This design was run with a modified .lib file in place of the original IHP SG13G2 PDK's. Gate delays, capacitances and power were changed (see the excerpt below), so these are not the results of the original IHP SG13G2. The PDK's .lef, .gds and wire RC files are unchanged.

**config.mk**
```make
export PLATFORM = ihp-sg13g2
export DESIGN_NAME = instr_fetch_unit
export DESIGN_NICKNAME = d
export VERILOG_FILES = /design/src/rtl/mips_pkg.sv /design/src/rtl/ifid_reg.sv /design/src/rtl/instr_fetch_unit.sv
export SDC_FILE = /design/constraint.sdc
export NUM_CORES = 1
export LEC_CHECK = 0
export BUFFER_PORTS_ARGS = -buffer_cell sg13g2_buf_2
export CORE_MARGIN = 18
export CORE_UTILIZATION = 50
export DETAILED_ROUTE_END_ITERATION = 16
export LIB_FILES = /design/modified/sg13g2_stdcell_typ_1p20V_25C.lib
export PLACE_DENSITY = 0.76
export SETUP_SLACK_MARGIN = 0.02
export SLEW_MARGIN = 20
export SYNTH_ARGS = -nofsm -noshare
export SYNTH_HDL_FRONTEND = slang
export SYNTH_HIERARCHICAL = 1
export SYNTH_SLANG_ARGS = --single-unit
```
**constraint.sdc**
```tcl
create_clock -name clk -period 2 [get_ports clk]
set_input_delay 0.2 -clock clk [delete_from_list [all_inputs] [get_ports clk]]
set_output_delay 0.2 -clock clk [all_outputs]
set_load 0.05 [all_outputs]
```
**src/rtl/mips_pkg.sv**
```systemverilog
// ============================================================================
// Module : mips_pkg
// Brief  : Shared constants and fetch-state encoding for the MIPS IF stage.
// Rev    : 1.0  initial release
// ============================================================================
`default_nettype none

package mips_pkg;

    localparam logic [31:0] RESET_PC_DEFAULT = 32'h0000_0000;
    // sll $0,$0,0 encodes as all zeros
    localparam logic [31:0] NOP_INSTR_DEFAULT = 32'h0000_0000;
    localparam logic [31:0] PC_STEP = 32'd4;

    typedef enum logic [1:0] {
        ST_FETCH = 2'b00,
        ST_WAIT  = 2'b01,
        ST_HOLD  = 2'b10
    } fetch_state_e;

endpackage : mips_pkg

`default_nettype wire

```
**src/rtl/ifid_reg.sv**
```systemverilog
// ============================================================================
// Module : ifid_reg
// Brief  : IF/ID pipeline register with stall-hold and flush-to-NOP.
// Rev    : 1.0  initial release
// ============================================================================
`default_nettype none

module ifid_reg
    import mips_pkg::*;
#(
    parameter logic [31:0] NOP_INSTR = NOP_INSTR_DEFAULT
) (
    input  logic        clk,
    input  logic        reset,
    input  logic        flush_i,
    input  logic        stall_i,
    input  logic        load_i,
    input  logic [31:0] instr_i,
    input  logic [31:0] pc4_i,
    output logic [31:0] instr_o,
    output logic [31:0] pc4_o,
    output logic        valid_o
);

    logic [31:0] instr_q, instr_d;
    logic [31:0] pc4_q,   pc4_d;
    logic        valid_q, valid_d;

    // Flush wins over everything, then a delivery, then stall-hold, else bubble.
    always_comb begin
        instr_d = instr_q;
        pc4_d   = pc4_q;
        valid_d = valid_q;
        if (flush_i) begin
            instr_d = NOP_INSTR;
            valid_d = 1'b0;
        end else if (load_i) begin
            instr_d = instr_i;
            pc4_d   = pc4_i;
            valid_d = 1'b1;
        end else if (!stall_i) begin
            instr_d = NOP_INSTR;
            valid_d = 1'b0;
        end
    end

    always_ff @(posedge clk or posedge reset) begin
        if (reset) begin
            instr_q <= NOP_INSTR;
            pc4_q   <= 32'h0000_0000;
            valid_q <= 1'b0;
        end else begin
            instr_q <= instr_d;
            pc4_q   <= pc4_d;
            valid_q <= valid_d;
        end
    end

    assign instr_o = instr_q;
    assign pc4_o   = pc4_q;
    assign valid_o = valid_q;

endmodule : ifid_reg

`default_nettype wire

```
**src/rtl/instr_fetch_unit.sv**
```systemverilog
// ============================================================================
// Module : instr_fetch_unit
// Brief  : MIPS IF stage: PC register, single-outstanding imem fetch, IF/ID load.
// Rev    : 1.0  initial release
// ============================================================================
`default_nettype none

module instr_fetch_unit
    import mips_pkg::*;
#(
    parameter logic [31:0] RESET_PC  = RESET_PC_DEFAULT,
    parameter logic [31:0] NOP_INSTR = NOP_INSTR_DEFAULT
) (
    input  logic        clk,
    input  logic        reset,
    input  logic        Redirect,
    input  logic [31:0] NextPC,
    input  logic        Stall,
    input  logic        Imem_Ready,
    input  logic        Imem_RValid,
    input  logic [31:0] Imem_RData,
    output logic        Imem_Req,
    output logic [31:0] Imem_Addr,
    output logic [31:0] PC_Out,
    output logic [31:0] IFID_Instr,
    output logic [31:0] IFID_PC4,
    output logic        IFID_Valid
);

    fetch_state_e state_q, state_d;
    logic [31:0]  pc_q, pc_d;
    logic [31:0]  pend_pc4_q, pend_pc4_d;
    logic [31:0]  buf_q, buf_d;
    logic         kill_q, kill_d;

    logic         deliver;
    logic [31:0]  deliver_instr;
    logic [31:0]  pc_plus4;

    assign pc_plus4 = pc_q + PC_STEP;

    always_comb begin
        state_d       = state_q;
        pc_d          = pc_q;
        pend_pc4_d    = pend_pc4_q;
        buf_d         = buf_q;
        kill_d        = kill_q;
        deliver       = 1'b0;
        deliver_instr = Imem_RData;

        if (Redirect) begin
            pc_d = {NextPC[31:2], 2'b00};
            unique case (state_q)
                ST_FETCH: state_d = ST_FETCH;
                ST_WAIT: begin
                    // A response landing with the redirect is the stale one; drop it now.
                    if (Imem_RValid) begin
                        state_d = ST_FETCH;
                        kill_d  = 1'b0;
                    end else begin
                        kill_d  = 1'b1;
                    end
                end
                ST_HOLD: state_d = ST_FETCH;
                default: state_d = ST_FETCH;
            endcase
        end else begin
            unique case (state_q)
                ST_FETCH: begin
                    if (Imem_Ready) begin
                        pc_d       = pc_plus4;
                        pend_pc4_d = pc_plus4;
                        state_d    = ST_WAIT;
                    end
                end
                ST_WAIT: begin
                    if (Imem_RValid) begin
                        if (kill_q) begin
                            kill_d  = 1'b0;
                            state_d = ST_FETCH;
                        end else if (!Stall) begin
                            deliver = 1'b1;
                            state_d = ST_FETCH;
                        end else begin
                            buf_d   = Imem_RData;
                            state_d = ST_HOLD;
                        end
                    end
                end
                ST_HOLD: begin
                    deliver_instr = buf_q;
                    if (!Stall) begin
                        deliver = 1'b1;
                        state_d = ST_FETCH;
                    end
                end
                default: state_d = ST_FETCH;
            endcase
        end
    end

    always_ff @(posedge clk or posedge reset) begin
        if (reset) begin
            state_q    <= ST_FETCH;
            pc_q       <= RESET_PC;
            pend_pc4_q <= 32'h0000_0000;
            buf_q      <= NOP_INSTR;
            kill_q     <= 1'b0;
        end else begin
            state_q    <= state_d;
            pc_q       <= pc_d;
            pend_pc4_q <= pend_pc4_d;
            buf_q      <= buf_d;
            kill_q     <= kill_d;
        end
    end

    ifid_reg #(
        .NOP_INSTR (NOP_INSTR)
    ) u_ifid_reg (
        .clk     (clk),
        .reset   (reset),
        .flush_i (Redirect),
        .stall_i (Stall),
        .load_i  (deliver),
        .instr_i (deliver_instr),
        .pc4_i   (pend_pc4_q),
        .instr_o (IFID_Instr),
        .pc4_o   (IFID_PC4),
        .valid_o (IFID_Valid)
    );

    // Reset forces state_q to FETCH, so Req must also be masked while reset is high.
    assign Imem_Req  = (state_q == ST_FETCH) && !Redirect && !reset;
    assign Imem_Addr = pc_q;
    assign PC_Out    = pc_q;

endmodule : instr_fetch_unit

`default_nettype wire

```
**ihp-sg13g2_excerpts/config.mk**
```make
# Some lines of ihp-sg13g2/config.mk
# A value set with ?= is a default, which the design's own settings replace.
export DONT_USE_CELLS += \
sg13g2_lgcp_1 \
sg13g2_sighold \
sg13g2_slgcp_1 \
sg13g2_dfrbp_2
export IO_PLACER_V ?= Metal2
export IO_PLACER_H ?= Metal3
export CORE_MARGIN ?= 17.5
export PLACE_DENSITY ?= 0.65
export MIN_ROUTING_LAYER    ?= Metal2
export MAX_ROUTING_LAYER    ?= Metal5
```
**ihp-sg13g2_excerpts/tech.lef**
```lef
# Some lines of ihp-sg13g2/lef/sg13g2_tech.lef
LAYER Metal1
  TYPE ROUTING ;
  DIRECTION HORIZONTAL ;
  PITCH 0.42 ;
  WIDTH 0.16 ;
END Metal1
LAYER Metal2
  TYPE ROUTING ;
  DIRECTION VERTICAL ;
  PITCH 0.48 ;
  WIDTH 0.20 ;
END Metal2
LAYER Metal3
  TYPE ROUTING ;
  DIRECTION HORIZONTAL ;
  PITCH 0.42 ;
  WIDTH 0.20 ;
END Metal3
LAYER Metal4
  TYPE ROUTING ;
  DIRECTION VERTICAL ;
  PITCH 0.48 ;
  WIDTH 0.20 ;
END Metal4
LAYER Metal5
  TYPE ROUTING ;
  DIRECTION HORIZONTAL ;
  PITCH 0.42 ;
  WIDTH 0.20 ;
END Metal5
# Some lines of ihp-sg13g2/lef/sg13g2_stdcell.lef
SITE CoreSite
  CLASS CORE ;
  SIZE 0.48 BY 3.78 ;
END CoreSite
```
**ihp-sg13g2_excerpts/setRC.tcl**
```tcl
# Some lines of ihp-sg13g2/setRC.tcl
# kohm/um and pF/um, for estimates until the routed wires are extracted.
set_layer_rc -layer Metal2 -resistance 2.53519E-03 -capacitance 1.69121E-04
set_layer_rc -layer Metal3 -resistance 1.54329E-03 -capacitance 1.82832E-04
set_layer_rc -layer Metal4 -resistance 6.31424E-04 -capacitance 1.66454E-04
set_layer_rc -layer Metal5 -resistance 6.84051E-04 -capacitance 8.57431E-05
set_wire_rc -signal -resistance 2.07259E-03 -capacitance 1.73072E-04
set_wire_rc -clock -resistance 2.48603E-03 -capacitance 1.44812E-04
```
**ihp-sg13g2_excerpts/modified/cells.lib**
```liberty
/* modified .lib (not the original values) */
/* Excerpt of the modified library that the flow read. It holds, for a selection of cell families,
   the type with the most instances after synthesis of run 1. It also covers part of the worst setup
   path after synthesis of run 1. Delay tables are given for some arcs of that path, cut to the rows
   and columns near its slews and loads. Of an arc's conditions, only those that set its delay on
   the path are kept. Further tables are examples, with their first few index points only.
   Everything else is left out. */
/* /design/modified/sg13g2_stdcell_typ_1p20V_25C.lib (modified) */
library (sg13g2_stdcell_typ_1p20V_25C) {
  delay_model : table_lookup;
  capacitive_load_unit (1,pf);
  leakage_power_unit : "1pW";
  time_unit : "1ns";
  voltage_unit : "1V";
  nom_voltage : 1.2;
  power_lut_template (POWER_7x7ds1) {
    variable_1 : input_transition_time;
    variable_2 : total_output_net_capacitance;
  }
  lu_table_template (TIMING_DELAY_7x7ds1) {
    variable_1 : input_net_transition;
    variable_2 : total_output_net_capacitance;
  }
  power_lut_template (passive_POWER_7x1ds1) {
    variable_1 : input_transition_time;
  }
  cell (sg13g2_a21oi_1) {
    area : 9.072;
    cell_leakage_power : 148.82;
    pin (Y) {
      direction : "output";
      function : "!((A1*A2)+B1)";
      max_capacitance : 0.3;
      timing () {
        related_pin : "A1";
        timing_sense : negative_unate;
        timing_type : combinational;
        cell_rise (TIMING_DELAY_7x7ds1) {
          index_1 ("0.0186, 0.0966");
          index_2 ("0.001, 0.0234, 0.039");
          values ( \
            "0.0473793, 0.18049, 0.271423", \
            "0.0733743, 0.213274, 0.304635" \
          );
        }
      }
    }
    pin (A1) {
      direction : "input";
      capacitance : 0.00250155;
    }
    pin (A2) {
      direction : "input";
      capacitance : 0.00253108;
    }
    pin (B1) {
      direction : "input";
      capacitance : 0.00238898;
    }
  }
  cell (sg13g2_and4_1) {
    area : 14.5152;
    cell_leakage_power : 162.543;
    pin (X) {
      direction : "output";
      function : "(A*B*C*D)";
      max_capacitance : 0.3;
      timing () {
        related_pin : "A";
        timing_sense : positive_unate;
        timing_type : combinational;
        cell_rise (TIMING_DELAY_7x7ds1) {
          index_1 ("0.0186, 0.0966");
          index_2 ("0.001, 0.0234");
          values ( \
            "0.0750968, 0.129789", \
            "0.0949476, 0.150093" \
          );
        }
      }
    }
    pin (A) {
      direction : "input";
      capacitance : 0.00258305;
    }
    pin (B) {
      direction : "input";
      capacitance : 0.00272041;
    }
    pin (C) {
      direction : "input";
      capacitance : 0.0027154;
    }
    pin (D) {
      direction : "input";
      capacitance : 0.00272407;
    }
  }
  cell (sg13g2_buf_1) {
    area : 7.2576;
    cell_leakage_power : 162.166;
    pin (X) {
      direction : "output";
      function : "A";
      max_capacitance : 0.3;
    }
    pin (A) {
      direction : "input";
      capacitance : 0.002535;
    }
  }
  cell (sg13g2_buf_8) {
    area : 23.5872;
    pin (X) {
      direction : "output";
      function : "A";
      max_capacitance : 2.4;
      timing () {
        related_pin : "A";
        timing_sense : positive_unate;
        timing_type : combinational;
        cell_rise (TIMING_DELAY_7x7ds1) {
          index_1 ("0.0966, 0.174, 0.3294");
          index_2 ("0.001, 0.1872, 0.312");
          values ( \
            "0.10773, 0.192849, 0.243125", \
            "0.136017, 0.223394, 0.273562", \
            "0.176921, 0.26943, 0.319192" \
          );
        }
      }
    }
    pin (A) {
      direction : "input";
      capacitance : 0.00959367;
    }
  }
  cell (sg13g2_dfrbpq_1) {
    area : 48.9888;
    cell_leakage_power : 668.776;
    pin (Q) {
      direction : "output";
      function : "IQ";
      max_capacitance : 0.3;
      timing () {
        related_pin : "CLK";
        timing_sense : non_unate;
        timing_type : rising_edge;
        cell_rise (TIMING_DELAY_7x7ds1) {
          index_1 ("0.0186, 0.0966");
          index_2 ("0.039, 0.0648");
          values ( \
            "0.164221, 0.20878", \
            "0.187943, 0.232281" \
          );
        }
      }
    }
    pin (CLK) {
      direction : "input";
      capacitance : 0.00202187;
      internal_power () {
        rise_power (passive_POWER_7x1ds1) {
          index_1 ("0.0186, 0.0966, 0.174");
          values ( \
            "0.00817463, 0.00788877, 0.00790831" \
          );
        }
      }
    }
    pin (D) {
      direction : "input";
      capacitance : 0.00103632;
    }
    pin (RESET_B) {
      direction : "input";
      capacitance : 0.00371326;
    }
    ff (IQ,IQN) {
      clear : "RESET_B'";
      clocked_on : "CLK";
      next_state : "D";
    }
  }
  cell (sg13g2_inv_1) {
    area : 5.4432;
    cell_leakage_power : 96.3949;
    pin (Y) {
      direction : "output";
      function : "!(A)";
      max_capacitance : 0.3;
      timing () {
        related_pin : "A";
        timing_sense : negative_unate;
        timing_type : combinational;
        cell_rise (TIMING_DELAY_7x7ds1) {
          index_1 ("0.0186, 0.0966, 0.174");
          index_2 ("0.001, 0.0234");
          values ( \
            "0.0232381, 0.0959335", \
            "0.0450117, 0.143938", \
            "0.055889, 0.181964" \
          );
        }
      }
    }
    pin (A) {
      direction : "input";
      capacitance : 0.00215059;
    }
  }
  cell (sg13g2_mux2_1) {
    area : 18.144;
    cell_leakage_power : 465.581;
    pin (X) {
      direction : "output";
      function : "(!S*A0)+(S*A1)";
      max_capacitance : 0.3;
      timing () {
        related_pin : "A0";
        timing_sense : positive_unate;
        timing_type : combinational;
        cell_rise (TIMING_DELAY_7x7ds1) {
          index_1 ("0.0186, 0.0966, 0.174");
          index_2 ("0.001, 0.0234, 0.039");
          values ( \
            "0.0925374, 0.175255, 0.227248", \
            "0.134134, 0.217242, 0.269348", \
            "0.162441, 0.246594, 0.298868" \
          );
        }
      }
      internal_power () {
        related_pin : "S";
        rise_power (POWER_7x7ds1) {
          index_1 ("0.0186, 0.0966, 0.174");
          index_2 ("0.001, 0.0234, 0.039");
          values ( \
            "0.00553683, 0.005769, 0.00578577", \
            "0.00548111, 0.00570151, 0.00573713", \
            "0.00546208, 0.00563929, 0.00567686" \
          );
        }
      }
    }
    pin (A0) {
      direction : "input";
      capacitance : 0.00300299;
    }
    pin (A1) {
      direction : "input";
      capacitance : 0.00311538;
    }
    pin (S) {
      direction : "input";
      capacitance : 0.00545433;
    }
  }
  cell (sg13g2_nand2_1) {
    area : 7.2576;
    cell_leakage_power : 164.929;
    pin (Y) {
      direction : "output";
      function : "!(A*B)";
      max_capacitance : 0.3;
      internal_power () {
        related_pin : "B";
        rise_power (POWER_7x7ds1) {
          index_1 ("0.0186, 0.0966, 0.174");
          index_2 ("0.001, 0.0234");
          values ( \
            "0.00120843, 0.00129983", \
            "0.00111393, 0.0012155", \
            "0.001186, 0.0011773" \
          );
        }
      }
    }
    pin (A) {
      direction : "input";
      capacitance : 0.00251076;
    }
    pin (B) {
      direction : "input";
      capacitance : 0.00259096;
    }
  }
  cell (sg13g2_nand4_1) {
    area : 10.8864;
    pin (Y) {
      direction : "output";
      function : "!(A*B*C*D)";
      max_capacitance : 0.3;
      timing () {
        related_pin : "C";
        timing_sense : negative_unate;
        timing_type : combinational;
        cell_fall (TIMING_DELAY_7x7ds1) {
          index_1 ("0.0186, 0.0966");
          index_2 ("0.001, 0.0234");
          values ( \
            "0.0934438, 0.303395", \
            "0.123711, 0.33878" \
          );
        }
      }
    }
    pin (A) {
      direction : "input";
      capacitance : 0.0024978;
    }
    pin (B) {
      direction : "input";
      capacitance : 0.002619;
    }
    pin (C) {
      direction : "input";
      capacitance : 0.00263529;
    }
    pin (D) {
      direction : "input";
      capacitance : 0.00260943;
    }
  }
  cell (sg13g2_nor2_1) {
    area : 7.2576;
    cell_leakage_power : 158.384;
    pin (Y) {
      direction : "output";
      function : "!(A+B)";
      max_capacitance : 0.3;
    }
    pin (A) {
      direction : "input";
      capacitance : 0.00273661;
    }
    pin (B) {
      direction : "input";
      capacitance : 0.00262715;
    }
  }
  cell (sg13g2_nor4_2) {
    area : 21.7728;
    pin (Y) {
      direction : "output";
      function : "!(A+B+C+D)";
      max_capacitance : 0.6;
      timing () {
        related_pin : "B";
        timing_sense : negative_unate;
        timing_type : combinational;
        cell_rise (TIMING_DELAY_7x7ds1) {
          index_1 ("0.0966, 0.174, 0.3294");
          index_2 ("0.001, 0.0468, 0.078");
          values ( \
            "0.144949, 0.448699, 0.65207", \
            "0.163112, 0.472056, 0.675858", \
            "0.188139, 0.516348, 0.721246" \
          );
        }
      }
    }
    pin (A) {
      direction : "input";
      capacitance : 0.00518299;
    }
    pin (B) {
      direction : "input";
      capacitance : 0.00514544;
    }
    pin (C) {
      direction : "input";
      capacitance : 0.00510485;
    }
    pin (D) {
      direction : "input";
      capacitance : 0.00498057;
    }
  }
  cell (sg13g2_o21ai_1) {
    area : 9.072;
    cell_leakage_power : 119.042;
    pin (Y) {
      direction : "output";
      function : "!((A1+A2)*B1)";
      max_capacitance : 0.3;
      timing () {
        related_pin : "A2";
        timing_sense : negative_unate;
        timing_type : combinational;
        cell_rise (TIMING_DELAY_7x7ds1) {
          index_1 ("0.0186, 0.0966");
          index_2 ("0.001, 0.0234, 0.039");
          values ( \
            "0.0426932, 0.157946, 0.236327", \
            "0.0641651, 0.183954, 0.262593" \
          );
        }
      }
    }
    pin (A1) {
      direction : "input";
      capacitance : 0.00316926;
    }
    pin (A2) {
      direction : "input";
      capacitance : 0.00314016;
    }
    pin (B1) {
      direction : "input";
      capacitance : 0.00301705;
    }
  }
  cell (sg13g2_or2_1) {
    area : 9.072;
    cell_leakage_power : 182.683;
    pin (X) {
      direction : "output";
      function : "(A+B)";
      max_capacitance : 0.3;
      timing () {
        related_pin : "A";
        timing_sense : positive_unate;
        timing_type : combinational;
        cell_rise (TIMING_DELAY_7x7ds1) {
          index_1 ("0.0186, 0.0966");
          index_2 ("0.001, 0.0234");
          values ( \
            "0.0546757, 0.118671", \
            "0.0907245, 0.155227" \
          );
        }
      }
    }
    pin (A) {
      direction : "input";
      capacitance : 0.00224656;
    }
    pin (B) {
      direction : "input";
      capacitance : 0.00209038;
    }
  }
  cell (sg13g2_tielo) {
    area : 7.2576;
    cell_leakage_power : 59.005;
    pin (L_LO) {
      direction : "output";
      function : "0";
    }
  }
  cell (sg13g2_xor2_1) {
    area : 14.5152;
    cell_leakage_power : 271.681;
    pin (X) {
      direction : "output";
      function : "(A^B)";
      max_capacitance : 0.3;
      timing () {
        related_pin : "B";
        timing_sense : positive_unate;
        timing_type : combinational;
        when : "!A";
        cell_fall (TIMING_DELAY_7x7ds1) {
          index_1 ("0.0186, 0.0966, 0.174, 0.3294");
          index_2 ("0.001, 0.0234, 0.039");
          values ( \
            "0.0777259, 0.136201, 0.169984", \
            "0.107691, 0.167553, 0.201625", \
            "0.128096, 0.189464, 0.223944", \
            "0.157024, 0.221388, 0.255933" \
          );
        }
      }
    }
    pin (A) {
      direction : "input";
      capacitance : 0.0042515;
    }
    pin (B) {
      direction : "input";
      capacitance : 0.00380035;
    }
  }
}
```
(results with the modified .lib)
## After elaboration in Yosys (flattened, before gate mapping)

Cells that the tools add are included.

| operators by class | value |
|---|---|
| bitwise operators | 2 |
| add/sub/neg operators | 1 |
| multiplexer cells | 29 |
| reductions and logical operators | 14 |
| eq/ne operators | 6 |

Operators with widths:

| kind | count |
|---|---|
| 32-bit 2-to-1 mux | 7 |
| 32-bit by 3-bit adder with 32-bit output (second input constant) | 1 |
| 2-bit 2-to-1 mux | 8 |
| 1-bit 2-to-1 mux | 12 |
| 3-bit inequality test (second input constant) | 2 |
| 2-bit one-hot mux with 3 select lines | 1 |
| 2-bit AND reduction | 3 |
| 3-bit AND reduction | 2 |
| 2-bit nonzero test | 3 |
| 5-bit AND reduction | 1 |
| 3-bit by 2-bit inequality test with 1-bit output (second input constant) | 1 |
| 2-bit by 1-bit == test with 1-bit output (second input constant) | 1 |
| 2-bit == test (second input constant) | 1 |
| 1-bit logical AND | 2 |
| 1-bit zero test | 2 |
| 2-bit zero test | 1 |
| 2-bit inequality test (second input constant) | 1 |
| 1-bit NOT | 2 |
| 1-bit one-hot mux with 2 select lines | 1 |

| storage, ports and cells | value |
|---|---|
| output and inout bits | 130 |
| input port bits | 70 |
| bits in registers | 164 |
| word-level logic and storage cells | 60 |

## Longest topological paths before layout

Gate-level depths: netlist of run 1.

| logic depth | value |
|---|---|
| depth in word-level cells | 7 |
| gate-level depth with buffers | 9 |

## By module

The synthesis of run 1 kept the hierarchy.

Modules (own cells, without submodules):

| module | area an instance (sq um) | cells an instance | times used |
|---|---|---|---|
| instr_fetch_unit | 9173.6 | 506 | 1 |
| ifid_reg | 4998.7 | 214 | 1 |

## Least setup slack after synthesis of run 1

Ideal clock, no wire load.

| timing | value |
|---|---|
| path kind | reg-to-reg |
| start point | register pc_q[2] (netlist: Imem_Addr[2]) |
| end point | register pend_pc4_q[26] |
| path buffers | 2 |
| required time | 1.924 ns |
| stages on the path, launching flop included | 8 |
| arrival time | 1.294 ns |
| setup slack | 0.630 ns |
| cells stage by stage | dfrbpq_1 -> buf_8 -> nand4_1 -> nor4_2 -> buf_8 -> nand4_1 -> xor2_1 -> o21ai_1 |

| on the way | value |
|---|---|
| longest elaborated chain between the ends | 1 |

RTL lines:

| what | line | RTL |
|---|---|---|
| start: declaration | instr_fetch_unit.sv:31 | `logic [31:0] pc_q, pc_d;` |
| start signal: assignment | instr_fetch_unit.sv:111 | `pc_q <= pc_d;` |
| 32-bit by 3-bit adder with 32-bit output | instr_fetch_unit.sv:40 | `assign pc_plus4 = pc_q + PC_STEP;` |
| end signal: assignment | instr_fetch_unit.sv:112 | `pend_pc4_q <= pend_pc4_d;` |
| end: declaration | instr_fetch_unit.sv:32 | `logic [31:0] pend_pc4_q, pend_pc4_d;` |

No other way between the ends.
A chain may end at the register's enable or synchronous reset.

## Worst setup path after layout of run 1

| timing | value |
|---|---|
| start point | register state_q[0] |
| end point | register u_ifid_reg.instr_q[29] (netlist: u_ifid_reg/instr_o[29]) |

| on the way | value |
|---|---|
| longest elaborated chain between the ends | 5 |
| elaborated cells between the ends (all ways) | 8 |
| those cells by class | eq/ne (3); mux (5) |

RTL lines:

| what | line | RTL |
|---|---|---|
| start: declaration | instr_fetch_unit.sv:30 | `fetch_state_e state_q, state_d;` |
| start signal: assignment | instr_fetch_unit.sv:110 | `state_q <= state_d;` |
| 2-bit == test or 2-bit by 1-bit == test with 1-bit output (tied branches) | instr_fetch_unit.sv:68 | `unique case (state_q)` |
| 1-bit one-hot mux with 2 select lines * | instr_fetch_unit.sv:68 |  |
| 1-bit 2-to-1 mux * | instr_fetch_unit.sv:51 | `if (Redirect) begin` |
| named net deliver | instr_fetch_unit.sv:36 | `logic deliver;` |
| 32-bit 2-to-1 mux | ifid_reg.sv:37 | `end else if (load_i) begin` |
| 32-bit 2-to-1 mux | ifid_reg.sv:34 | `if (flush_i) begin` |
| end signal: assignment | ifid_reg.sv:53 | `instr_q <= instr_d;` |
| end: declaration | ifid_reg.sv:25 | `logic [31:0] instr_q, instr_d;` |

Mark *: on every way through the listed nets, which the timed path passes. The rest lies on a longest branch.

## The excerpt's cells in the synthesized netlist of run 1

Cells by type:

| cell | count | area of all instances (sq um) |
|---|---|---|
| dfrbpq_1 | 160 | 7838.2 |
| nand2_1 | 107 | 776.6 |
| mux2_1 | 100 | 1814.4 |
| buf_1 | 69 | 500.8 |
| o21ai_1 | 57 | 517.1 |
| xor2_1 | 36 | 522.5 |
| a21oi_1 | 36 | 326.6 |
| nor2_1 | 14 | 101.6 |
| nand4_1 | 12 | 130.6 |
| and4_1 | 8 | 116.1 |
| inv_1 | 4 | 21.8 |
| buf_8 | 3 | 70.8 |
| or2_1 | 3 | 27.2 |
| nor4_2 | 2 | 43.5 |
| tielo | 1 | 7.3 |
| types not in the excerpt (15) | 108 | 1357.1 |
| all cells | 720 | 14172.2 |

## Worst setup path after synthesis of run 1, arc by arc

Ideal clock, no wire load.

| launch | value |
|---|---|
| path kind | reg-to-reg |
| clock arrival at the launching flip-flop | 0.0000 ns |

Arcs:

| cell | timing arc | edge in and out | input transition (ns) | load capacitance (pF) | arc delay (ns) |
|---|---|---|---|---|---|
| dfrbpq_1 | CLK to Q | rise to rise | 0.0000 | 0.0623 | 0.1989 |
| buf_8 | A to X | rise to rise | 0.1606 | 0.0249 | 0.1423 |
| nand4_1 | C to Y | rise to fall | 0.0374 | 0.0103 | 0.1883 |
| nor4_2 | B to Y | fall to rise | 0.1963 | 0.0204 | 0.2989 |
| buf_8 | A to X | rise to rise | 0.2705 | 0.0262 | 0.1737 |
| nand4_1 | B to Y | rise to fall | 0.0438 | 0.0037 | 0.1199 |
| xor2_1 | B to X | fall to fall | 0.1217 | 0.0030 | 0.1196 |
| o21ai_1 | A2 to Y | fall to rise | 0.0544 | 0.0010 | 0.0527 |

| at the end point | value |
|---|---|
| arrival time | 1.2942 ns |
| required time | 1.9240 ns |
| setup slack | 0.6298 ns |

(results with the modified .lib)
==> results of run 1 <==
==> layout make-up <==
class	count	area, um2
repair buffers	346	3460
inverters	4	21.8
fillers	1274	9590
multi-input cells	469	5490
tie cells	6	43.5
clock buffers	49	1500
flip-flops and latches	160	7840
==> final timing paths <==
kind | start | to | slack [ps]
worst max-delay path | state_q[0]$_DFFE_PP0P_ | u_ifid_reg/instr_o[29]$_DFFE_PP0P_ | 380
worst min-delay path | Imem_Ready | state_q[0]$_DFFE_PP0P_ | 80
worst max register to register | state_q[0]$_DFFE_PP0P_ | u_ifid_reg/instr_o[29]$_DFFE_PP0P_ | 380
worst min register to register | pend_pc4_q[4]$_DFFE_PP0P_ | pend_pc4_q[4]$_DFFE_PP0P_ | 190
max in group asynchronous | reset | pend_pc4_q[24]$_DFFE_PP0P_ | 1250
min in group asynchronous | reset | u_ifid_reg/pc4_o[11]$_DFFE_PP0P_ | 100
==> placed cells by master, fill, tap and decap left out, types with 5 or more instances in the layout <==
cell and instances:
buf_16 16, buf_1 83, nor2_1 14, xnor2_1 22, buf_8 33, dfrbpq_1 160, dlygate4sd3_1 64, mux2_1 100
buf_2 198, tielo 6, nand4_1 12, nand3_1 20, nor3_1 5, nand3b_1 33, o21ai_1 57, nand2_1 107
xor2_1 36, and4_1 8, a21oi_1 36
==> through the flow <==
stage | instances | util | total power, mW
after floorplan | 725 | - | 5.00
after global placement | 921 | 0.566 | 5.44
after detailed placement | 921 | 0.566 | 5.48
after CTS | 1034 | 0.657 | 8.83
after global routing | 1034 | 0.657 | 9.13
final | 1034 | 0.657 | 8.77
==> power by group through the flow <==
| stage | sequential (mW) | combinational (mW) | clock [mW] |
|---|---|---|---|
| floorplan | 4.51 | 0.495 | 0 |
| global placement | 4.13 | 1.31 | 0 |
| detailed placement | 4.15 | 1.33 | 0 |
| CTS | 4.13 | 1.41 | 3.29 |
| global route | 4.19 | 1.50 | 3.44 |
| finish | 4.13 | 1.40 | 3.24 |
==> routing by layer <==
layer	part of all wire	track usage
Metal3	0.46	0.142
Metal2	0.54	0.217
Metal5	0	0
Metal4	0.0065	0
==> sequential cells by signal (all words and copies together), names as in the netlist <==
signal and cells:
buf_q 32, u_ifid_reg/instr_o 32, u_ifid_reg/pc4_o 32, Imem_Addr 30, pend_pc4_q 30, state_q 2, kill_q 1, u_ifid_reg/valid_o 1
==> worst min-delay path, cell delays in order <==
cell and delay (ps):
buf_2 90, nand2b_1 70, mux2_1 120, nor2_1 30
==> cell families (layout without fill, tap and decap cells) <==
logic type | Yosys count | count (layout)
DFF | 160 | 160
and+or+nand+nor | 216 | 216
muxes | 100 | 100
buffers and inverters | 90 | 399
xor gates and xnor gates | 58 | 58
AOI/OAI and AO/OA | 95 | 95
other | 1 | 6
==> results.toml, run 1 <==
[sta]
tightest_slew_ps = 410
setup_viol_count_final = 0
setup_slack_ps = 378
drv_fanout = 1
fmax_ghz = 0.617
clock_skew_ps = 8.47
fin_crit_sh = 0.811
slew_headroom = 0.837
fin_tns_setup_ps = 0
slew_violations = 0
rsz0062_at_grt = "false"
hold_viol_final = 0
hold_ws_ps = 76.5
finalCriticalPeriod_ps = 1620

[detailed_routing]
drt_iter0_markers = 238
drtPass1Iterations = 4
wl_metal2_mm = 14.7
wl_metal4_um = 177
wirelength_mm = 27.3
dr_total_vias = 5895
wl_per_cell_um = 26.4
wl_metal3_mm = 12.5
route.detailed.drc = 0
antenna_left = 0
via_per_inst = 5.70

[die]
nWellTaps = 0
num_rows = 44
die_w_um = 204
die-area_um2 = 41800
core_area_um2 = 27900
start_util = 0.507
io_pins = 200
die_y_um = 204

[power]
combPwrFrac = 0.159
power.internal_mw = 6.60
clockPowerShare = 0.370
sw_frac_of_total = 0.247
vdd_drop_max_v = 0.00525
pwr-share-seq = 0.471
powerDensity_nw_per_um2 = 478
leakagePower_nw = 888
p_switching_mw = 2.17

[run_status]
violations = "max-fanout violations"
status = "finished with violations"

[min_path]
hold_depth = 4
hold_class = "in2reg"

[final_layout]
design_area_um2 = 18400
antennaDiodeCount = 0
areaGrowthSynthToFinish_pct = 29.5
fin_nets = 1106
drive_above_1_share = 0.244

[clock_network]
numCtsBuffers = 49
holdBufCountCts = 64
cts-htree-levels = 5
cts.sinks = 160
clk_pin_slew_ps = 30
root_buffer = "buf_8"
tritoncts = "done"
ctsResizeCount = 0
clock_latency_ps = 460
ctsLongestPathBuffers = 3
cts_setup_buffers = 0

[global_routing]
grt_use_total = 0.0876
overflow = 0
grt_start_max_net_pins = 17
grt_pass1_vias = 6236
grt_pass1_wl_mm = 42.2
grt_antenna_before_repair = 0

[synthesis]
yosys-top-cells-count = "dfrbpq_1 (160), nand2_1 (107), mux2_1 (100), buf_1 (69), o21ai_1 (57)"
ys_warn_count = 4
synth_compound_area_frac = 0.0612
synthSimpleGateAreaFrac = 0.139
synth.top_cell.area_share = 0.553
synth_area_per_cell_um2 = 19.7
yosysUniqueCellTypes = 30
synth_xor_area_frac = 0.0594
yosysMostFrequentCell = "dfrbpq_1"
syn-instance-count = 720
syn-cell-area_um2 = 14200
yosysSeqAreaShare = 0.553
yosysTopAreaCell = "dfrbpq_1"
synth_area_leaders = "dfrbpq_1 (55%), mux2_1 (13%), nand2_1 (5.5%)"
muxShareOfSynthArea = 0.128
synth_comb_area_leader = "simple AND/OR/NAND/NOR gates"
yosys_register_bits = 160
ys.flop_type = "dfrbpq_1"

[placed_design]
gp_congestion = 0.576
dp_hpwl_mm = 20.4
port_buffers = 193
dp_slack_ps = 377
placed_cell_area_um2 = 15800

[setup_path]
critPathCaptureType = "register"
crit_buf_inv = 4
reg2regPathDepth = 9
cp_common_cell = "buf_1"
cpMaxStageDelayCell = "buf_1"
path_max_fanout = 8
path_class = "reg2reg"
crit_family = "buffers and inverters"
path_depth = 9
worstSetupStartpointType = "register"
cpPeakStageDelay_ps = 220
crit_arrival_ps = 2000
worstPathCellList = "nor2b_1 -> nand3b_1 -> a21oi_1 -> buf_1 -> buf_1 -> buf_1 -> buf_1 -> nand3b_1 -> a21oi_1"
cp.required_ps = 2370

[job]
drv_cap = 0
Power figures use the tool's default switching activity.
==> run 2, diff against run 1 <==
Settings changed: CORE_UTILIZATION 50 to 49, PLACE_DENSITY 0.76 to 0.78.
Clock period 2 ns to 1.4 ns, I/O delays scaled along.
(results with the modified .lib)
==> run 2 against run 1 <==
  * The run still ends with max-fanout violations unresolved
  * Worst hold slack got worse by 43 ps
  * Flip-flop and latch count did not move
  * Clock power rose by 43%
  * First-iteration DRC count rose by 2.9%
  * Largest power group unchanged
  * Total power rose by 43%
  * Critical path type unchanged
  * Count of clock-buffer cells in the layout did not move
  * Register-to-register slack got worse by 260 ps
  * Non-clock buffer count rose by 21
==> results.toml, run 2 (synthesized netlist as in run 1, its figures left out) <==
[setup_path]
startpoint = "Imem_Addr[4]$_DFFE_PP0P_"
reg2reg_from = "Imem_Addr[4]$_DFFE_PP0P_"
path_max_fanout = 7
worstPathCellList = "buf_1 -> and4_2 -> and4_1 -> xnor2_1 -> o21ai_1 -> dlygate4sd3_1"
crit_arrival_ps = 1660
cpMaxStageDelayCell = "dlygate4sd3_1"
critPathCaptureType = "register"
cp.required_ps = 1780
timing.critical_path.to = "Imem_Addr[9]$_DFFE_PP0P_"
cpPeakStageDelay_ps = 430
reg2regPathDepth = 6
path_class = "reg2reg"
r2r_end = "Imem_Addr[9]$_DFFE_PP0P_"
ff2ff_setup_slack_ps = 120
worstSetupStartpointType = "register"

[detailed_routing]
via_per_inst = 5.78
dr_total_vias = 6099
route.detailed.drc = 0
drtPass1Iterations = 4
antenna_left = 0
wirelength_mm = 28.9
drt_iter0_markers = 245
wl_per_cell_um = 27.4

[sta]
setup_viol_count_final = 0
fmax_ghz = 0.780
tightest_slew_ps = 324
fin_crit_sh = 0.916
hold_viol_final = 0
slew_violations = 0
finalCriticalPeriod_ps = 1280
fin_tns_setup_ps = 0
rsz0062_at_grt = "false"
clock_skew_ps = 7.05
drv_fanout = 1
slew_headroom = 0.871

[job]
drv_cap = 0

[min_path]
hold_class = "in2reg"
hp-start = "Imem_Ready"

[clock_network]
ctsLongestPathBuffers = 3
cts.sinks = 160
cts-htree-levels = 5
clk_pin_slew_ps = 30
tritoncts = "done"
clock_latency_ps = 450
numCtsBuffers = 49
root_buffer = "buf_8"

[final_layout]
final_common_cell = "buf_2"
drive_above_1_share = 0.272
areaGrowthSynthToFinish_pct = 32.0
fillers = 1251
fin_nets = 1127
antennaDiodeCount = 0
final_cells = 1055
mostFrequentLayoutCells = "buf_2 (217), dfrbpq_1 (160), nand2_1 (107)"

[placed_design]
placed_cells = 938
gp_congestion = 0.576
port_buffers = 193
dp_hpwl_mm = 21.0

[global_routing]
overflow = 0
grt_antenna_before_repair = 0
grt_start_max_net_pins = 17
grt_pass1_wl_mm = 44.4
grt_pass1_vias = 6456
grt_use_total = 0.0913

[die]
die-area_um2 = 42500
num_rows = 44
start_util = 0.503
core_area_um2 = 28200
die_y_um = 206
nWellTaps = 0
die_w_um = 206
io_pins = 200

[run_status]
violations = "max-fanout violations"
status = "finished with violations"

[power]
powerDensity_nw_per_um2 = 672
leakagePower_nw = 893
total_power_mw = 12.6
vdd_drop_max_v = 0.0102
-- run 2: changes by cell type in the layout (fill, tap and decap cells not counted), sizes merged --
| cell | delta |
|---|---|
| buf | +20 |
| dlygate4sd3 | +1 |
-- run 2: repair_timing --
item	in CTS	in global routing
pin swaps	0	3
resized for setup	1	19
hold buffers	65	0
setup buffers	1	2
gates cloned	0	0
setup endpoints to repair	5	82
endpoints found under the hold margin	94	0
-- run 2: layer usage --
| layer | vias up | wire (um) | part of all wire | GRT usage |
|---|---|---|---|---|
| Metal5 | - | 0 | 0 | 0 |
| Metal4 | 0 | 403 | 0.014 | 0.000839 |
| Metal3 | 74 | 13300 | 0.46 | 0.149 |
| Metal2 | 2788 | 15200 | 0.53 | 0.223 |
| Metal1 | 3237 | - | - | - |
-- run 2: layout make-up --
type	instances	area (um2)	share of cell area
Sequential cell	160	7840	0.419
Tie cell	6	43.5	0.00233
Multi-Input combinational cell	469	5500	0.294
Timing Repair Buffer	367	3800	0.203
Inverter	4	23.6	0.00126
Clock buffer	49	1500	0.0804
-- run 2: per-stage QoR --
stage | setup WS (ps) | hold slack, ps | utilization | cell area, um2
after CTS | 20.9 | 12.1 | 0.661 | 18600
after detailed placement | 2.06 | 187 | 0.569 | 16000
after floorplan | 29.7 | 172 | - | 14200
after global routing | 21.3 | 26.0 | 0.664 | 18700
after global placement | 49.5 | 185 | 0.569 | 16000
final | 118 | 33.2 | 0.664 | 18700
-- run 2: worst max-delay path: cells and delay by family, from the launching register on --
family,cells,cell delay [ps]
buffers and inverters,2,580
and+or+nand+nor,2,350
DFF,1,120
xor gates and xnor gates,1,110
AOI/OAI and AO/OA,1,50
-- run 2: worst min-delay path by stage --
stage	to	slack, ps	depth (start not counted)
2_1_floorplan	state_q[0]$_DFFE_PP0P_	170	1
4_1_cts	Imem_Addr[2]$_DFFE_PP0P_	10	4
3_5_place_dp	pend_pc4_q[15]$_DFFE_PP0P_	190	2
3_3_place_gp	pend_pc4_q[4]$_DFFE_PP0P_	190	2
6_report	Imem_Addr[2]$_DFFE_PP0P_	30	4
5_1_grt	Imem_Addr[2]$_DFFE_PP0P_	30	4
-- run 2: report_power, final --
part | total [mW] | internal (mW) | switching, mW
combinational | 2.06 | 0.724 | 1.33
clock | 4.64 | 3.22 | 1.41
sequential | 5.87 | 5.51 | 0.366
total | 12.6 | 9.46 | 3.11
==> run 3, diff against run 2 <==
--- a/config.mk
+++ b/config.mk
@@ -6,4 +6,5 @@
 export NUM_CORES = 1
 export LEC_CHECK = 0
+export ABC_AREA = 1
 export BUFFER_PORTS_ARGS = -buffer_cell sg13g2_buf_2
 export CORE_MARGIN = 18
@@ -11,5 +12,5 @@
 export DETAILED_ROUTE_END_ITERATION = 16
 export LIB_FILES = /design/modified/sg13g2_stdcell_typ_1p20V_25C.lib
-export PLACE_DENSITY = 0.78
+export PLACE_DENSITY = 0.79
 export SETUP_SLACK_MARGIN = 0.02
 export SLEW_MARGIN = 20
==> constraint.sdc (replaced) <==
create_clock -name clk -period 1.4 [get_ports clk]
set_input_delay 0.14 -clock clk [delete_from_list [all_inputs] [get_ports clk]]
set_output_delay 0.14 -clock clk [all_outputs]
set_load 0.01 [all_outputs]
(results with the modified .lib)
==> run 3 against run 2 <==
  * The flow finishes with violations (max-fanout violations, negative setup slack)
  * Clock power about the same
  * Area after synthesis decreased by 6.0%
  * Non-clock buffer count increased by 15
  * Critical path depth increased by 10
  * Worst hold slack improved by 58 ps
  * Clock skew increased by 3.3 ps
  * Via count increased by 7.4%
  * First-iteration DRC count increased by 9.4%
  * Sequential share of layout area increased by 1.4 points
  * Register-to-register slack got worse by 220 ps
  * Final area decreased by 3.1%
  * Critical path type unchanged
  * Highest routed layer unchanged
==> results.toml, run 3 <==
[run_status]
status = "finished with violations"
violations = "max-fanout violations, negative setup slack"

[placed_design]
port_buffers = 193
placed_cell_area_um2 = 15400
gp_congestion = 0.589
dp_slack_ps = -61.9
dp_hpwl_mm = 21.5

[final_layout]
finish.utilization = 0.679
mostFrequentLayoutCells = "buf_2 (205), dfrbpq_1 (157), o21ai_1 (156)"
design_area_um2 = 18100
areaGrowthSynthToFinish_pct = 36.0
antennaDiodeCount = 0
drive_above_1_share = 0.248
final_common_cell = "buf_2"
fin_nets = 1274
fillers = 1239

[synthesis]
yosys-top-cells-count = "dfrbpq_1 (160), o21ai_1 (156), nand2_1 (144), inv_1 (138), buf_1 (64)"
yosysTopAreaCell = "dfrbpq_1"
ys.flop_type = "dfrbpq_1"
synth_area_per_cell_um2 = 15.8
synth_area_leaders = "dfrbpq_1 (59%), o21ai_1 (11%), nand2_1 (7.8%)"
synth.top_cell.area_share = 0.589
syn-instance-count = 844
yosysSeqAreaShare = 0.589
yosysUniqueCellTypes = 24
yosys_register_bits = 160
syn-cell-area_um2 = 13300
yosysMostFrequentCell = "dfrbpq_1"
ys_warn_count = 4

[power]
total_power_mw = 12.2
vdd_drop_max_v = 0.00813
leakagePower_nw = 810
powerDensity_nw_per_um2 = 671

[global_routing]
metal4_usage = 0
busiest_layer = "Metal2"
grt_use_metal3 = 0.148
overflow = 0
grt_use_total = 0.0971
grt_pass1_wl_mm = 45.0
grt_pass1_vias = 6642
grt_start_max_net_pins = 17
grt_antenna_before_repair = 0
grt_util_metal2 = 0.251

[die]
nWellTaps = 0
die_w_um = 201
num_rows = 43
io_pins = 200
die-area_um2 = 40300
start_util = 0.499
core_area_um2 = 26700
die_y_um = 201

[setup_path]
worstSetupStartpointType = "register"
critPathCaptureType = "register"
cp.required_ps = 1770
path_class = "reg2reg"
path_max_fanout = 4
crit_arrival_ps = 1870

[sta]
slew_violations = 0
hold_viol_final = 0
setup_viol_count_final = 10
setup_slack_ps = -99.8
fin_crit_sh = 1.07
clock_skew_ps = 10.3
tightest_slew_ps = 389
slew_headroom = 0.845
finalCriticalPeriod_ps = 1500
drv_fanout = 1
fmax_ghz = 0.667
rsz0062_at_grt = "true"

[detailed_routing]
antenna_left = 0
via_per_inst = 5.44
route.detailed.drc = 0
wirelength_mm = 29.7
drt_iter0_markers = 268
drtPass1Iterations = 4
dr_total_vias = 6553
wl_per_cell_um = 24.7

[clock_network]
cts-htree-levels = 5
clock_latency_ps = 450
numCtsBuffers = 49
root_buffer = "buf_8"
clk_pin_slew_ps = 30
tritoncts = "done"
ctsLongestPathBuffers = 3
cts.sinks = 160

[min_path]
hold_class = "in2reg"

[job]
drv_cap = 0
-- run 3: critical path: stages (launching register included) --
cell and delay, ps:
dfrbpq_2 110, and3_2 90, and3_2 80, and3_2 90, and3_2 90, and3_2 90, and3_2 90, and3_2 90
and3_2 90, and3_2 90, and3_2 90, and3_2 100, buf_1 100, buf_8 90, nor2_1 40, o21ai_1 50
nand2_1 60
-- run 3: layer usage --
layer   share of wire  wire length [um]
Metal2           0.55             16300
Metal3           0.43             12700
Metal4          0.026               768
Metal5              0                 0
-- run 3: report_power, final --
part,switching [mW],internal [mW]
registers,0.338,5.57
logic,0.883,0.721
clock network,1.41,3.23
-- run 3: path summary, 6_finish.rpt --
path	from	endpoint	slack, ps	depth (start not counted)
setup / recovery	Imem_Addr[2]$_DFFE_PP0P_	Imem_Addr[26]$_DFFE_PP0P_	-100	16
hold / removal	Imem_Ready	pend_pc4_q[19]$_DFFE_PP0P_	90	6
setup reg to reg	Imem_Addr[2]$_DFFE_PP0P_	Imem_Addr[26]$_DFFE_PP0P_	-100	16
hold reg to reg	pend_pc4_q[6]$_DFFE_PP0P_	u_ifid_reg/pc4_o[6]$_DFFE_PP0P_	190	2
max in group asynchronous	reset	u_ifid_reg/instr_o[10]$_DFFE_PP0P_	400	5
min in group asynchronous	reset	Imem_Addr[13]$_DFFE_PP0P_	430	3
-- run 3: stage by stage --
stage                     TNS (ps)  hold WS, ps  instances
after floorplan               -557          180        849
after global placement       -95.0          186       1075
after detailed placement      -221          188       1077
after CTS                     -271         81.6       1196
after global routing         -1660         78.4       1204
final                         -613         91.5       1204
-- run 3: repair_timing --
| item | in CTS | in global routing |
|---|---|---|
| pin swaps | 4 | 3 |
| setup endpoints to repair | 9 | 62 |
| hold buffers | 66 | 0 |
| gates resized for setup | 1 | 14 |
| setup buffers | 2 | 8 |
| hold endpoints to repair | 102 | 0 |
-- run 3: final cells by class --
class | instances | area [um2] | share of cell area
sequential | 160 | 7840 | 0.433
multi-input combinational | 467 | 4050 | 0.224
timing repair buffer | 382 | 3910 | 0.216
clock buffer | 49 | 1500 | 0.0830
inverter | 138 | 753 | 0.0416
tie | 6 | 43.5 | 0.00240
clock inverter | 2 | 10.9 | 0.000601
-- run 3: cell families (layout without fill, tap and decap cells) --
| family | after synthesis | in the layout | synth area share |
|---|---|---|---|
| other | 1 | 6 | 0.000545 |
| buffers and inverters | 216 | 571 | 0.110 |
| AND/OR/NAND/NOR | 240 | 240 | 0.142 |
| XOR/XNOR | 2 | 2 | 0.00218 |
| flip-flops | 160 | 160 | 0.589 |
| AO/OA/AOI/OAI | 225 | 225 | 0.157 |
